File: config.mk
export PLATFORM = ihp-sg13g2
export DESIGN_NAME = oclib_ready_valid_arbiter_flat
export DESIGN_NICKNAME = d
export VERILOG_FILES = /design/src/rtl/oclib_pkg.sv /design/src/rtl/oclib_ready_valid_arbiter_if.sv /design/src/rtl/oclib_rr_pick.sv /design/src/rtl/oclib_ready_valid_arbiter.sv /design/src/flat_wrapper.sv
export SDC_FILE = /design/constraint.sdc
export NUM_CORES = 1
export LEC_CHECK = 0
export ABC_CLOCK_PERIOD_IN_PS = 900
export BUFFER_PORTS_ARGS = -buffer_cell sg13g2_buf_4
export CORE_MARGIN = 22
export CORE_UTILIZATION = 46
export CTS_CLUSTER_DIAMETER = 200
export DETAILED_ROUTE_END_ITERATION = 8
export GPL_TIMING_DRIVEN = 1
export PLACE_DENSITY_LB_ADDON = 0.15
export RECOVER_POWER = 50
export SETUP_SLACK_MARGIN = 0.15
export SYNTH_ARGS = -nofsm -noshare
export SYNTH_HDL_FRONTEND = slang
export SYNTH_SLANG_ARGS = --single-unit
File: constraint.sdc
create_clock -name clock -period 0.9 [get_ports clock]
set_input_delay 0.18 -clock clock [delete_from_list [all_inputs] [get_ports clock]]
set_output_delay 0.18 -clock clock [all_outputs]
set_load 0.05 [all_outputs]
File: src/rtl/oclib_pkg.sv
// rtl/oclib_pkg.sv - shared types and helpers for oclib arbiters
package oclib_pkg;

  localparam int RrMaxInputs  = 16;
  localparam int RrIndexWidth = 4;

  typedef enum logic {
    ArbIdle   = 1'b0,
    ArbLocked = 1'b1
  } arbState_t;

  typedef struct packed {
    logic                    found;
    logic [RrIndexWidth-1:0] index;
  } rrPick_t;

  // Callers zero-pad the vector to RrMaxInputs; searching modulo 16 then gives
  // the same winner as searching modulo the real requester count.
  function automatic rrPick_t RoundRobinPick(input logic [RrMaxInputs-1:0]  vector,
                                             input logic [RrIndexWidth-1:0] pointer);
    rrPick_t                 pick;
    logic [RrIndexWidth-1:0] candidate;
    pick = '0;
    for (int k = 1; k <= RrMaxInputs; k++) begin
      candidate = pointer + RrIndexWidth'(k);
      if (!pick.found && vector[candidate]) begin
        pick.found = 1'b1;
        pick.index = candidate;
      end
    end
    return pick;
  endfunction

endpackage

File: src/rtl/oclib_ready_valid_arbiter_if.sv
// rtl/oclib_ready_valid_arbiter_if.sv - requester and output channels of the ready/valid arbiter
interface oclib_ready_valid_arbiter_if #(
  parameter int Inputs = 4,
  parameter int Width  = 32
);
  localparam int SourceWidth = $clog2(Inputs);

  logic [Inputs-1:0][Width-1:0] inData;
  logic [Inputs-1:0]            inLast;
  logic [Inputs-1:0]            inValid;
  logic [Inputs-1:0]            inReady;
  logic [Width-1:0]             outData;
  logic                         outLast;
  logic [SourceWidth-1:0]       outSource;
  logic                         outValid;
  logic                         outReady;

  modport master (
    output inData, inLast, inValid, outReady,
    input  inReady, outData, outLast, outSource, outValid
  );

  modport slave (
    input  inData, inLast, inValid, outReady,
    output inReady, outData, outLast, outSource, outValid
  );

endinterface

File: src/rtl/oclib_rr_pick.sv
// rtl/oclib_rr_pick.sv - combinational round-robin winner search
module oclib_rr_pick
  import oclib_pkg::*;
#(
  parameter  int Inputs      = 4,
  localparam int SourceWidth = $clog2(Inputs)
) (
  input  logic [Inputs-1:0]      request,
  input  logic [SourceWidth-1:0] pointer,
  output logic [SourceWidth-1:0] index,
  output logic                   any
);

  rrPick_t pick;

  // The range guard is always true for a padded vector; it keeps every index bit live.
  always_comb begin
    pick  = RoundRobinPick(RrMaxInputs'(request), RrIndexWidth'(pointer));
    index = pick.index[SourceWidth-1:0];
    any   = pick.found && ({1'b0, pick.index} < (RrIndexWidth+1)'(Inputs));
  end

endmodule

File: src/rtl/oclib_ready_valid_arbiter.sv
// rtl/oclib_ready_valid_arbiter.sv - packet-locked round-robin arbiter with 2-entry output skid
module oclib_ready_valid_arbiter
  import oclib_pkg::*;
#(
  parameter  int Inputs      = 4,
  parameter  int Width       = 32,
  parameter  bit LockOnLast  = 1'b1,
  localparam int SourceWidth = $clog2(Inputs)
) (
  input logic                          clock,
  input logic                          reset,
  oclib_ready_valid_arbiter_if.slave   bus
);

  arbState_t              state;
  arbState_t              nextState;
  logic [SourceWidth-1:0] grant;
  logic [SourceWidth-1:0] rrPointer;
  logic [SourceWidth-1:0] pickIndex;
  logic                   pickAny;
  logic [Inputs-1:0]      inReadyInt;
  logic                   beatAccepted;
  logic                   beatLast;

  logic                   firstValid;
  logic [Width-1:0]       firstData;
  logic                   firstLast;
  logic [SourceWidth-1:0] firstSource;
  logic                   secondValid;
  logic [Width-1:0]       secondData;
  logic                   secondLast;
  logic [SourceWidth-1:0] secondSource;

  oclib_rr_pick #(.Inputs(Inputs)) rrPick (
    .request (bus.inValid),
    .pointer (rrPointer),
    .index   (pickIndex),
    .any     (pickAny)
  );

  assign beatAccepted = bus.inValid[grant] && inReadyInt[grant];
  assign beatLast     = LockOnLast ? bus.inLast[grant] : 1'b1;

  always_ff @(posedge clock or negedge reset) begin
    if (!reset) begin
      state     <= ArbIdle;
      grant     <= '0;
      rrPointer <= SourceWidth'(Inputs - 1);
    end else begin
      state <= nextState;
      if (state == ArbIdle && pickAny) begin
        grant <= pickIndex;
      end
      if (state == ArbLocked && beatAccepted && beatLast) begin
        rrPointer <= grant;
      end
    end
  end

  always_comb begin
    nextState = state;
    case (state)
      ArbIdle:   if (pickAny) nextState = ArbLocked;
      ArbLocked: if (beatAccepted && beatLast) nextState = ArbIdle;
      default:   nextState = ArbIdle;
    endcase
  end

  // Ready comes only from flops so upstream never sees a valid-to-ready path.
  always_comb begin
    inReadyInt = '0;
    if (state == ArbLocked) begin
      inReadyInt[grant] = ~secondValid;
    end
  end

  assign bus.inReady = inReadyInt;

  always_ff @(posedge clock or negedge reset) begin
    if (!reset) begin
      firstValid   <= 1'b0;
      firstData    <= '0;
      firstLast    <= 1'b0;
      firstSource  <= '0;
      secondValid  <= 1'b0;
      secondData   <= '0;
      secondLast   <= 1'b0;
      secondSource <= '0;
    end else begin
      if (!secondValid) begin
        firstValid  <= beatAccepted;
        firstData   <= bus.inData[grant];
        firstLast   <= beatLast;
        firstSource <= grant;
      end
      if (!secondValid && !bus.outReady) begin
        secondValid  <= firstValid;
        secondData   <= firstData;
        secondLast   <= firstLast;
        secondSource <= firstSource;
      end else if (bus.outReady) begin
        secondValid <= 1'b0;
      end
    end
  end

  assign bus.outValid  = firstValid | secondValid;
  assign bus.outData   = secondValid ? secondData   : firstData;
  assign bus.outLast   = secondValid ? secondLast   : firstLast;
  assign bus.outSource = secondValid ? secondSource : firstSource;

endmodule

File: src/flat_wrapper.sv
// flat-port wrapper written by rule: the top's interface ports become plain ports
module oclib_ready_valid_arbiter_flat import oclib_pkg::*;
#(
  parameter  int Inputs      = 4,
  parameter  int Width       = 32,
  parameter  bit LockOnLast  = 1'b1,
  localparam int SourceWidth = $clog2(Inputs)
)
  (clock, reset, bus_inData, bus_inLast, bus_inValid, bus_outReady, bus_inReady, bus_outData, bus_outLast, bus_outSource, bus_outValid);
  oclib_ready_valid_arbiter_if #(.Inputs(Inputs), .Width(Width)) bus_i ();
  input logic clock;
  input logic reset;
  input wire logic [$bits(bus_i.inData)-1:0] bus_inData;
  input wire logic [$bits(bus_i.inLast)-1:0] bus_inLast;
  input wire logic [$bits(bus_i.inValid)-1:0] bus_inValid;
  input wire logic [$bits(bus_i.outReady)-1:0] bus_outReady;
  output wire logic [$bits(bus_i.inReady)-1:0] bus_inReady;
  output wire logic [$bits(bus_i.outData)-1:0] bus_outData;
  output wire logic [$bits(bus_i.outLast)-1:0] bus_outLast;
  output wire logic [$bits(bus_i.outSource)-1:0] bus_outSource;
  output wire logic [$bits(bus_i.outValid)-1:0] bus_outValid;
  assign bus_i.inData = bus_inData;
  assign bus_i.inLast = bus_inLast;
  assign bus_i.inValid = bus_inValid;
  assign bus_i.outReady = bus_outReady;
  assign bus_inReady = bus_i.inReady;
  assign bus_outData = bus_i.outData;
  assign bus_outLast = bus_i.outLast;
  assign bus_outSource = bus_i.outSource;
  assign bus_outValid = bus_i.outValid;
  oclib_ready_valid_arbiter #(.Inputs(Inputs), .Width(Width), .LockOnLast(LockOnLast)) u_core (.clock(clock), .reset(reset), .bus(bus_i));
endmodule
Yosys cells after proc, flatten, opt, wreduce, memory -nomap -nowiden
Cells that the tools add are included.

storage, ports and cells
  register bits after elaboration = 77
  bits of input ports = 139
  output and inout port bits = 40

cells by class
  add/subtract/negate cells = 15
  $lt $le $gt $ge = 19
  mux-type cells = 67
  bitwise logic cells = 4
  reduce and logical (&&, ||, !) cells = 41

operators with widths
  operator                                                    number
  two-way mux 5 bit                                           16
  less-than comparator 4 x 5 -> 1 bit, second input constant  13
  binary-select mux 32 bit (select 2 bit)                     1
  two-way mux 32 bit                                          2
  binary-select mux 1 bit (select 4 bit)                      15
  two-way mux 1 bit                                           25
  logical AND 1 bit                                           23
  logical NOT 1 bit                                           17
  adder 2 x 3 -> 4 bit, second input constant                 4
  adder 2 x 4 -> 4 bit, second input constant                 4
  less-than comparator 3 x 5 -> 1 bit, second input constant  2
  adder 3 x 3 -> 4 bit, second input constant                 2
  binary-select mux 1 bit (select 2 bit)                      4
  adder 2 x 2 -> 3 bit, second input constant                 2
  less-than comparator 2 x 5 -> 1 bit, second input constant  1
  adder 3 x 1 -> 4 bit, second input constant                 1
  adder 3 x 2 -> 4 bit, second input constant                 1
  bitwise AND 4 bit                                           1
  less-than comparator 4 x 3 -> 1 bit, second input constant  1
  two-way mux 4 bit                                           1
  adder 2 x 1 -> 3 bit, second input constant                 1
  less-than comparator 2 x 3 -> 1 bit, second input constant  1
  demux 1 bit (select 2 bit)                                  1
  >= comparator 2 x 1 -> 1 bit, second input constant         1
  5 further kinds                                             6

Longest topological paths before layout
Gate-level depths: netlist of the first run.

  word-level depth = 53
  depth in mapped cells = 6
  mapped depth without buffers = 4

By module
Synthesis of the first run repeated with hierarchy kept, for this count alone.

unflattened totals
  cells, all modules = 280
  area, all modules = 7624.0 um2

modules (own cells, without submodules)
  module                     instances  cells each  area an instance (um2)  seq. area each (um2)
  oclib_ready_valid_arbiter  1          265         7482.5                  3772.1
  oclib_rr_pick              1          15          141.5                   0.0

Worst setup path before layout of the first run
OpenSTA, ideal clock, no wires.

  kind = flip-flop to output port
  start = register u_core.grant[1]
  end = output bus_inReady[2]
  data arrival time = 1.015 ns
  data required time = 0.720 ns
  setup slack = -0.295 ns
  cell stages (with the launch flop) = 6
  buffers on the path = 3
  path through = dfrbpq_1 > buf_8 > buf_16 > buf_4 > inv_1 > nor3_1

between the ends
  word-level cells in the longest chain between the ends = 6

ends and longest elaborated chain
  element                                                                                                    RTL line                         RTL
  from (decl)                                                                                                oclib_ready_valid_arbiter.sv:17  logic [SourceWidth-1:0] grant;
  from (signal assigned)                                                                                     oclib_ready_valid_arbiter.sv:52  grant <= pickIndex;
  less-than comparator 2 x 3 -> 1 bit (implied by the code) or >= comparator 2 x 1 -> 1 bit (tied branches)  oclib_ready_valid_arbiter.sv:73  inReadyInt[grant] = ~secondValid;
  logical AND 1 bit (implied by the code)                                                                    oclib_ready_valid_arbiter.sv:73
  two-way mux 1 bit (implied by the code)                                                                    oclib_ready_valid_arbiter.sv:73
  demux 1 bit (select 2 bit) *                                                                               oclib_ready_valid_arbiter.sv:73
  bitwise AND 4 bit (no line) *                                                                              -
  two-way mux 4 bit *                                                                                        oclib_ready_valid_arbiter.sv:72  if (state == ArbLocked) begin
  to (decl)                                                                                                  flat_wrapper.sv:17               output wire logic [$bits(bus_i.inReady)-1:0] bus_inReady;

Every way passes the cells marked *; elsewhere a longest branch is shown, timed or not.

Worst setup path in the final report of the first run
  start = register u_core.secondValid
  end = output bus_outSource[0]

between the ends
  word-level cells in the longest chain between the ends = 1

ends and longest elaborated chain
  element                 RTL line                          RTL
  from (decl)             oclib_ready_valid_arbiter.sv:29   logic secondValid;
  from (signal assigned)  oclib_ready_valid_arbiter.sv:97   secondValid <= firstValid;
  two-way mux 2 bit       oclib_ready_valid_arbiter.sv:110  assign bus.outSource = secondValid ? secondSource : firstSource;
  to (decl)               flat_wrapper.sv:20                output wire logic [$bits(bus_i.outSource)-1:0] bus_outSource;

No other way between the ends.

==> impl_results.html, run 1 <==
<table>
<tr><th>Metric</th><th>Value</th></tr>
<tr><th colspan="2">Yosys</th></tr>
<tr><td>Warning count from the yosys run</td><td>1</td></tr>
<tr><td>Post-synthesis cell area</td><td>7790 um2</td></tr>
<tr><td>Fraction of post-synthesis cell area in the top cell type by area</td><td>48.4%</td></tr>
<tr><td>Synthesized area per cell</td><td>28.1 um2</td></tr>
<tr><td>Leading cell types by total area after synthesis</td><td>sg13g2_dfrbpq_1 48%, sg13g2_mux2_1 25%, sg13g2_mux4_1 17%</td></tr>
<tr><td>Library cell with the largest summed area after synthesis</td><td>sg13g2_dfrbpq_1</td></tr>
<tr><td>Net count of the mapped netlist</td><td>416</td></tr>
<tr><td>Seq cells post-synth</td><td>77</td></tr>
<tr><td>Unique cell type count in the Yosys netlist</td><td>23</td></tr>
<tr><td>Number of cells produced by synthesis</td><td>roughly 280</td></tr>
<tr><td>Sequential share of the synthesized area</td><td>48.4%</td></tr>
<tr><th colspan="2">Detailed routing</th></tr>
<tr><td>Mean number of vias per cell</td><td>roughly 5.8</td></tr>
<tr><td>Count of antenna-violating nets left after detailed routing</td><td>0</td></tr>
<tr><td>DRT Wirelength</td><td>18.5 mm</td></tr>
<tr><td>Routed length per instance</td><td>33.6 um</td></tr>
<tr><td>DR DRC count</td><td>0</td></tr>
<tr><td>Routed via count</td><td>3185</td></tr>
<tr><td>1st-pass router iterations</td><td>4</td></tr>
<tr><td>Iteration-0 DRC count of the detailed router</td><td>129</td></tr>
<tr><th colspan="2">Timing</th></tr>
<tr><td>Number of pins exceeding their max-slew limit in the final report</td><td>0</td></tr>
<tr><td>Clk_skew</td><td>3.93 ps</td></tr>
<tr><td>Number of hold violations in the final report</td><td>0</td></tr>
<tr><td>Post-route worst setup slack</td><td>-326 ps</td></tr>
<tr><td>Slew Limit Headroom</td><td>91.1%</td></tr>
<tr><td>Aggregate negative setup slack</td><td>-20450 ps</td></tr>
<tr><td>Peak Freq</td><td>about 820 MHz</td></tr>
<tr><td>Pins over their fanout limit</td><td>1</td></tr>
<tr><td>Share of the clock period used by the worst path after layout</td><td>136%</td></tr>
<tr><td>WHS</td><td>roughly 150 ps</td></tr>
<tr><td>Setup violators final</td><td>roughly 110</td></tr>
<tr><td>Fin crit period</td><td>around 1200 ps</td></tr>
<tr><td>Slew at the pin closest to its max-slew limit</td><td>224 ps</td></tr>
<tr><td>Unrepaired setup endpoints after global routing</td><td>true</td></tr>
<tr><th colspan="2">Setup path</th></tr>
<tr><td>Slowest cell on the critical path</td><td>sg13g2_dfrbpq_2</td></tr>
<tr><td>Data required, critical path</td><td>720 ps</td></tr>
<tr><td>Start-to-end type of the worst setup path</td><td>flip-flop to output pin</td></tr>
<tr><td>Category of the worst setup path launch point</td><td>flip-flop</td></tr>
<tr><td>Critical Path, Cell by Cell</td><td>buf_2, buf_8, mux2_2, buf_4</td></tr>
<tr><td>Largest driver fanout on the critical path</td><td>8</td></tr>
<tr><td>Data arrival time at the worst-slack endpoint</td><td>1050 ps</td></tr>
<tr><td>Highest cell delay on the worst timing path</td><td>around 230 ps</td></tr>
<tr><td>Nature of the critical path endpoint</td><td>output pin</td></tr>
<tr><td>Depth of the worst register-to-register path</td><td>10</td></tr>
<tr><th colspan="2">Pwr</th></tr>
<tr><td>Switching share of power</td><td>approximately 28%</td></tr>
<tr><td>Power share of the sequential group</td><td>35.4%</td></tr>
<tr><td>Power share of the clock group</td><td>10.3%</td></tr>
<tr><td>Net switching power of the design</td><td>6.13 mW</td></tr>
<tr><td>Gate power share</td><td>54.3%</td></tr>
<tr><td>Leak pwr</td><td>421 nW</td></tr>
<tr><td>Maximum vdd ir drop</td><td>~14000 uV</td></tr>
<tr><td>P_int</td><td>15.7 mW</td></tr>
<tr><td>Power per cell area</td><td>approximately 1700 nW/um2</td></tr>
<tr><th colspan="2">Global route</th></tr>
<tr><td>Maximum number of pins on one net before global-route repair</td><td>17</td></tr>
<tr><td>Global Route Usage Sum</td><td>8.25%</td></tr>
<tr><td>Overflow left after global routing</td><td>0</td></tr>
<tr><td>Antenna violations before repair</td><td>0</td></tr>
<tr><td>Vias in the first global route</td><td>around 3.6k</td></tr>
<tr><td>First-pass GRT wire length</td><td>around 27 mm</td></tr>
<tr><th colspan="2">Clock tree</th></tr>
<tr><td>Htree depth</td><td>4</td></tr>
<tr><td>Maximum root-to-sink buffer count</td><td>2</td></tr>
<tr><td>Clk Tree Root Cell</td><td>sg13g2_buf_4</td></tr>
<tr><td>Clock transition at path regs</td><td>40 ps</td></tr>
<tr><td>Clock tree from TritonCTS</td><td>built</td></tr>
<tr><td>Inserted Clock Buffers</td><td>17</td></tr>
<tr><td>Number of clock sinks seen by CTS</td><td>77</td></tr>
<tr><td>Worst-skew pair later-pin latency</td><td>330 ps</td></tr>
<tr><th colspan="2">Floorplan</th></tr>
<tr><td>Placeable core area</td><td>between 15000 and 20000 um2</td></tr>
<tr><td>Count of boundary I/O pins</td><td>179</td></tr>
<tr><td>Floorplan die area</td><td>30300 um2</td></tr>
<tr><td>Number of tap cells inserted</td><td>0</td></tr>
<tr><td>Cell Rows</td><td>34</td></tr>
<tr><td>Starting Density</td><td>roughly 47%</td></tr>
<tr><td>Horizontal die dimension</td><td>174 um</td></tr>
<tr><td>Die Y</td><td>174 um</td></tr>
<tr><th colspan="2">Cells and area</th></tr>
<tr><td>Antenna Diode Count</td><td>0</td></tr>
<tr><td>Layout Area Growth over Synthesis</td><td>61.3%</td></tr>
<tr><td>Layout fillers</td><td>slightly above 600</td></tr>
<tr><td>Core occupancy in the finished layout</td><td>75.4%</td></tr>
<tr><td>Share of post-route cells with drive strength above 1</td><td>55.5%</td></tr>
<tr><td>Number of nets in the layout</td><td>688</td></tr>
<tr><th colspan="2">Placed design</th></tr>
<tr><td>RePlAce Congestion</td><td>0.583</td></tr>
<tr><td>Total half-perimeter wirelength after legalization and detailed placement</td><td>14.6 mm</td></tr>
<tr><td>Count of input and output buffers</td><td>178</td></tr>
<tr><th colspan="2">Run status</th></tr>
<tr><td>Violations in the final reports</td><td>fanout limit, setup timing</td></tr>
<tr><td>Status</td><td>complete, but fails checks</td></tr>
<tr><th colspan="2">Hold path</th></tr>
<tr><td>Type of the tightest min-delay check</td><td>input port to flip-flop</td></tr>
<tr><td>Worst hold path cell count</td><td>4</td></tr>
<tr><th colspan="2">Run</th></tr>
<tr><td>Max-Cap Viols</td><td>0</td></tr>
</table>
## layout make-up
type,count,area (um2),area share [%]
clock buffer,17,392,3.12
clock inverter,3,16.3,0.130
inverter,2,12.7,0.101
multi-input combinational,173,3650,29.1
sequential,77,3780,30.1
timing repair buffer,278,4700,37.5
## registers in the layout, summed over array words and instances, names as in the netlist, 2 cells and up
name and count:
u_core.firstSource 2, u_core.firstData 32, u_core.rrPointer 2, u_core.secondSource 2, u_core.grant 2, u_core.secondData 32
## routing by layer
metal | vias up | wire, um | part of all wire, % | global-route usage (%)
Metal3 | 24 | 7380 | 40 | 11.7
Metal2 | 1456 | 10900 | 59 | 22.6
Metal4 | 0 | 173 | 0.94 | 0
Metal1 | 1705 | - | - | -
Metal5 | - | 0 | 0 | 0
## kinds of logic (layout without fill, tap and decap cells)
| family | Yosys count | in the layout | synth area share (%) |
|---|---|---|---|
| buf+inv | 27 | 300 | 6.08 |
| flops | 77 | 77 | 48.4 |
| simple gates | 23 | 23 | 2.63 |
| mux | 142 | 142 | 41.8 |
| compound gates | 8 | 8 | 1.05 |
## timing repair
item,CTS,global route
gates cloned,0,0
setup buffers,24,11
endpoints found under the hold margin,1,0
pin swaps,8,5
setup endpoints to repair,117,115
hold buffers,1,0
gates resized for setup,85,16
## power groups by stage
stage	sequential (mW)	combinational, mW	clock, mW
2_1_floorplan	7.50	7.16	0
3_3_place_gp	7.73	9.39	0
3_5_place_dp	7.80	9.49	0
4_1_cts	7.75	11.7	2.29
5_1_grt	7.89	12.4	2.41
6_report	7.75	11.9	2.24
## per-stage QoR
| stage | instance area (um2) | setup slack (ps) | total power, mW | std cells |
|---|---|---|---|---|
| 3_5_place_dp | 10900 | -78.1 | 17.3 | 494 |
| 6_report | 12600 | -326 | 21.9 | 550 |
| 5_1_grt | 12600 | -384 | 22.7 | 550 |
| 3_3_place_gp | 10900 | -76.3 | 17.1 | 494 |
| 4_1_cts | 12400 | -346 | 21.7 | 539 |
| 2_1_floorplan | 8070 | -15.8 | 14.7 | 277 |
## cell usage after synthesis
library cell,count
sg13g2_o21ai_1,4
sg13g2_nand3_1,1
sg13g2_nor2b_1,3
sg13g2_inv_1,2
sg13g2_nor3_1,2
sg13g2_and2_1,1
sg13g2_buf_4,5
sg13g2_mux4_1,34
sg13g2_buf_2,9
sg13g2_nor4_2,1
sg13g2_nand2_1,6
sg13g2_a21oi_1,1
sg13g2_dfrbpq_1,77
sg13g2_buf_8,7
sg13g2_mux2_1,108
sg13g2_buf_1,1
sg13g2_or2_1,1
sg13g2_a22oi_1,2
sg13g2_nand2b_1,2
sg13g2_nor2_1,5
sg13g2_nor2b_2,1
sg13g2_a221oi_1,1
sg13g2_buf_16,3
## path summary, 6_finish.rpt
kind                                       start               endpoint  slack [ps]
setup reg to reg              u_core.secondValid    u_core.rrPointer[1]        -270
max in group asynchronous                  reset  u_core.secondData[22]         260
min in group asynchronous                  reset    u_core.rrPointer[1]         200
hold / removal                    bus_inValid[0]           u_core.state         150
hold reg to reg            u_core.firstSource[1]  u_core.firstSource[1]         310
setup / recovery              u_core.secondValid       bus_outSource[0]        -330
## worst max-delay path, delay by kind of cell, from the launching register on
kind | cells | cell delay [ps]
buf+inv | 3 | 310
mux | 1 | 180
flops | 1 | 230
## placed cells by master (no fill, tap or decap)
cell type	netlist	layout
sg13g2_inv_1	2	4
sg13g2_and2_1	1	1
sg13g2_dlygate4sd3_1	0	1
sg13g2_nor4_2	1	1
sg13g2_a221oi_1	1	1
sg13g2_mux2_2	0	35
sg13g2_nand2_2	0	4
sg13g2_nor3_2	0	2
sg13g2_nand2_1	6	2
sg13g2_nor2b_1	3	3
sg13g2_nor2_1	5	2
sg13g2_nor2_2	0	3
sg13g2_or2_2	0	1
sg13g2_nor2b_2	1	1
sg13g2_mux4_1	34	34
sg13g2_buf_16	3	17
sg13g2_dfrbpq_2	0	5
sg13g2_buf_4	5	144
sg13g2_mux2_1	108	73
sg13g2_nand2b_2	0	1
sg13g2_buf_2	9	15
sg13g2_dfrbpq_1	77	72
sg13g2_nand2b_1	2	1
sg13g2_inv_2	0	1
sg13g2_buf_8	7	75
sg13g2_a21oi_1	1	1
sg13g2_a22oi_1	2	2
sg13g2_buf_1	1	43
sg13g2_o21ai_1	4	4
sg13g2_nand3_1	1	1
Power figures use the tool's default switching activity.
==> inputs of run 2 (changes only) <==
Settings changed: ABC_CLOCK_PERIOD_IN_PS 900 to not set, SETUP_SLACK_MARGIN 0.15 to 0.1.
==> impl_results.html, run 2 (synthesis results as in run 1) <==
<table>
<tr><th>Metric</th><th>Value</th></tr>
<tr><th colspan="2">Detailed routing</th></tr>
<tr><td>Iteration-0 DRC count of the detailed router</td><td>~110</td></tr>
<tr><td>Routed length per instance</td><td>33.9 um</td></tr>
<tr><td>DRT Wirelength</td><td>around 19 mm</td></tr>
<tr><td>1st-pass router iterations</td><td>4</td></tr>
<tr><td>Count of antenna-violating nets left after detailed routing</td><td>0</td></tr>
<tr><td>Routed via count</td><td>about 3.2k</td></tr>
<tr><td>Topmost layer with routed signal wires</td><td>Metal4</td></tr>
<tr><td>Mean number of vias per cell</td><td>about 5.8</td></tr>
<tr><td>Sum of Metal4 wire segment lengths after detailed routing</td><td>132 um</td></tr>
<tr><td>Length of routed Metal3 wiring</td><td>around 8.0 mm</td></tr>
<tr><td>DR DRC count</td><td>0</td></tr>
<tr><td>Metal2 routed wirelength after detailed routing</td><td>10.6 mm</td></tr>
<tr><th colspan="2">Hold path</th></tr>
<tr><td>Type of the tightest min-delay check</td><td>input port to flip-flop</td></tr>
<tr><th colspan="2">Timing</th></tr>
<tr><td>Number of pins exceeding their max-slew limit in the final report</td><td>0</td></tr>
<tr><td>Clk_skew</td><td>3.09 ps</td></tr>
<tr><td>Peak Freq</td><td>just over 800 MHz</td></tr>
<tr><td>WHS</td><td>145 ps</td></tr>
<tr><td>Aggregate negative setup slack</td><td>-13680 ps</td></tr>
<tr><td>Share of the clock period used by the worst path after layout</td><td>136%</td></tr>
<tr><td>Number of hold violations in the final report</td><td>0</td></tr>
<tr><td>Slew Limit Headroom</td><td>90.4%</td></tr>
<tr><td>Pins over their fanout limit</td><td>1</td></tr>
<tr><td>Slew at the pin closest to its max-slew limit</td><td>around 240 ps</td></tr>
<tr><td>Setup violators final</td><td>64</td></tr>
<tr><td>Fin crit period</td><td>between 1000 and 1500 ps</td></tr>
<tr><td>Post-route worst setup slack</td><td>-325 ps</td></tr>
<tr><td>Unrepaired setup endpoints after global routing</td><td>true</td></tr>
<tr><th colspan="2">Clock tree</th></tr>
<tr><td>Clock transition at path regs</td><td>roughly 30 ps</td></tr>
<tr><td>Inserted Clock Buffers</td><td>17</td></tr>
<tr><td>Number of clock sinks seen by CTS</td><td>77</td></tr>
<tr><td>Clock tree from TritonCTS</td><td>built</td></tr>
<tr><td>Maximum root-to-sink buffer count</td><td>2</td></tr>
<tr><td>Htree depth</td><td>4</td></tr>
<tr><td>Clk Tree Root Cell</td><td>sg13g2_buf_4</td></tr>
<tr><td>Worst-skew pair later-pin latency</td><td>330 ps</td></tr>
<tr><th colspan="2">Placed design</th></tr>
<tr><td>Total half-perimeter wirelength after legalization and detailed placement</td><td>14.7 mm</td></tr>
<tr><td>RePlAce Congestion</td><td>0.569</td></tr>
<tr><td>Count of input and output buffers</td><td>178</td></tr>
<tr><th colspan="2">Floorplan</th></tr>
<tr><td>Horizontal die dimension</td><td>174 um</td></tr>
<tr><td>Starting Density</td><td>46.8%</td></tr>
<tr><td>Cell Rows</td><td>34</td></tr>
<tr><td>Die Y</td><td>174 um</td></tr>
<tr><td>Placeable core area</td><td>16700 um2</td></tr>
<tr><td>Floorplan die area</td><td>30300 um2</td></tr>
<tr><td>Number of tap cells inserted</td><td>0</td></tr>
<tr><td>Count of boundary I/O pins</td><td>179</td></tr>
<tr><th colspan="2">Cells and area</th></tr>
<tr><td>Commonest non-fill, non-tap cell in the layout</td><td>sg13g2_buf_4</td></tr>
<tr><td>Antenna Diode Count</td><td>0</td></tr>
<tr><td>Layout fillers</td><td>604</td></tr>
<tr><td>Registers with the highest flip-flop counts</td><td>u_core.firstData: 32 flops, u_core.secondData: 32 flops</td></tr>
<tr><td>Share of post-route cells with drive strength above 1</td><td>approximately 54%</td></tr>
<tr><td>Top library cells by usage in the layout, fill and taps aside</td><td>143 x sg13g2_buf_4, 83 x sg13g2_buf_8, 73 x sg13g2_mux2_1, 73 x sg13g2_dfrbpq_1, 48 x sg13g2_buf_1</td></tr>
<tr><td>Layout Area Growth over Synthesis</td><td>61.7%</td></tr>
<tr><td>Number of nets in the layout</td><td>690</td></tr>
<tr><th colspan="2">Setup path</th></tr>
<tr><td>Data arrival time at the worst-slack endpoint</td><td>1050 ps</td></tr>
<tr><td>Data required, critical path</td><td>720 ps</td></tr>
<tr><td>Category of the worst setup path launch point</td><td>flip-flop</td></tr>
<tr><td>Largest driver fanout on the critical path</td><td>6</td></tr>
<tr><td>Start-to-end type of the worst setup path</td><td>flip-flop to output pin</td></tr>
<tr><td>Nature of the critical path endpoint</td><td>output pin</td></tr>
<tr><th colspan="2">Run status</th></tr>
<tr><td>Status</td><td>complete, but fails checks</td></tr>
<tr><td>Violations in the final reports</td><td>fanout limit, setup timing</td></tr>
<tr><th colspan="2">Global route</th></tr>
<tr><td>Maximum number of pins on one net before global-route repair</td><td>17</td></tr>
<tr><td>Antenna violations before repair</td><td>0</td></tr>
<tr><td>Global Route Usage Sum</td><td>8.18%</td></tr>
<tr><td>Overflow left after global routing</td><td>0</td></tr>
<tr><td>First-pass GRT wire length</td><td>27.5 mm</td></tr>
<tr><td>Vias in the first global route</td><td>roughly 3.7k</td></tr>
<tr><th colspan="2">Pwr</th></tr>
<tr><td>Switching share of power</td><td>about 28%</td></tr>
<tr><td>Power per cell area</td><td>between 1500 and 2000 nW/um2</td></tr>
<tr><td>Power share of the clock group</td><td>10.0%</td></tr>
<tr><td>Leak pwr</td><td>419 nW</td></tr>
<tr><td>Power share of the sequential group</td><td>34.9%</td></tr>
<tr><td>Gate power share</td><td>55.1%</td></tr>
<tr><td>Net switching power of the design</td><td>around 6.2 mW</td></tr>
<tr><td>P_int</td><td>about 16 mW</td></tr>
<tr><td>Maximum vdd ir drop</td><td>about 31000 uV</td></tr>
<tr><th colspan="2">Run</th></tr>
<tr><td>Max-Cap Viols</td><td>0</td></tr>
</table>
==> run 2: cell count changes in the layout (fill, tap and decap cells not counted), sizes merged <==
cell	before	now
buf	294	296
==> run 2: power groups by stage <==
stage	clock [mW]	sequential [mW]	combinational [mW]
floorplan	0	7.49	7.08
CTS	2.27	7.77	11.7
detailed placement	0	7.80	9.69
global route	2.41	7.93	12.8
finish	2.22	7.77	12.3
global placement	0	7.73	9.60
==> run 2: final timing paths <==
check	depth (start not counted)	end	startpoint	slack [ps]
setup / recovery	4	bus_outData[2]	u_core.secondValid	-330
hold / removal	4	u_core.state	bus_inValid[3]	140
setup reg to reg	7	u_core.rrPointer[0]	u_core.grant[1]	-170
hold reg to reg	2	u_core.firstSource[1]	u_core.firstSource[1]	310
max in group asynchronous	3	u_core.secondData[0]	reset	170
min in group asynchronous	1	u_core.secondData[8]	reset	170
==> run 2: layer usage <==
| metal | vias up | track usage [%] |
|---|---|---|
| Metal5 | - | 0 |
| Metal4 | 0 | 0 |
| Metal3 | 24 | 12.8 |
| Metal2 | 1473 | 20.9 |
| Metal1 | 1711 | - |
==> run 2: cell type report <==
type                            count  area, um2  area share, %
Sequential cell                    77       3780           30.0
Clock buffer                       17        392           3.11
Multi-Input combinational cell    173       3640           28.9
Inverter                            2       12.7          0.101
Timing Repair Buffer              280       4750           37.7
Clock inverter                      3       16.3          0.130
==> run 2: what timing repair did <==
| action | 4_1_cts | 5_1_grt |
|---|---|---|
| setup buffers | 20 | 13 |
| gates resized for setup | 79 | 27 |
| endpoints found under the hold margin | 1 | 0 |
| pin swaps | 2 | 2 |
| setup endpoints to repair | 113 | 115 |
| gates cloned | 0 | 0 |
| hold buffers | 1 | 0 |
==> run 2: critical path: stages (launching register included) <==
cell	delay [ps]
sg13g2_dfrbpq_2	240
sg13g2_buf_8	110
sg13g2_buf_1	80
sg13g2_mux2_2	190
sg13g2_buf_8	100
==> run 2: metrics by stage <==
stage / std cells / cell area [um2] / utilization, % / power (mW) / setup slack [ps]
global placement: 498 / 11000 / 66.1 / 17.3 / -54.2
floorplan: 277 / 7990 / - / 14.6 / -17.3
finish: 552 / 12600 / 75.6 / 22.3 / -325
CTS: 539 / 12300 / 74.0 / 21.8 / -342
global route: 552 / 12600 / 75.6 / 23.1 / -382
detailed placement: 498 / 11000 / 66.1 / 17.5 / -112
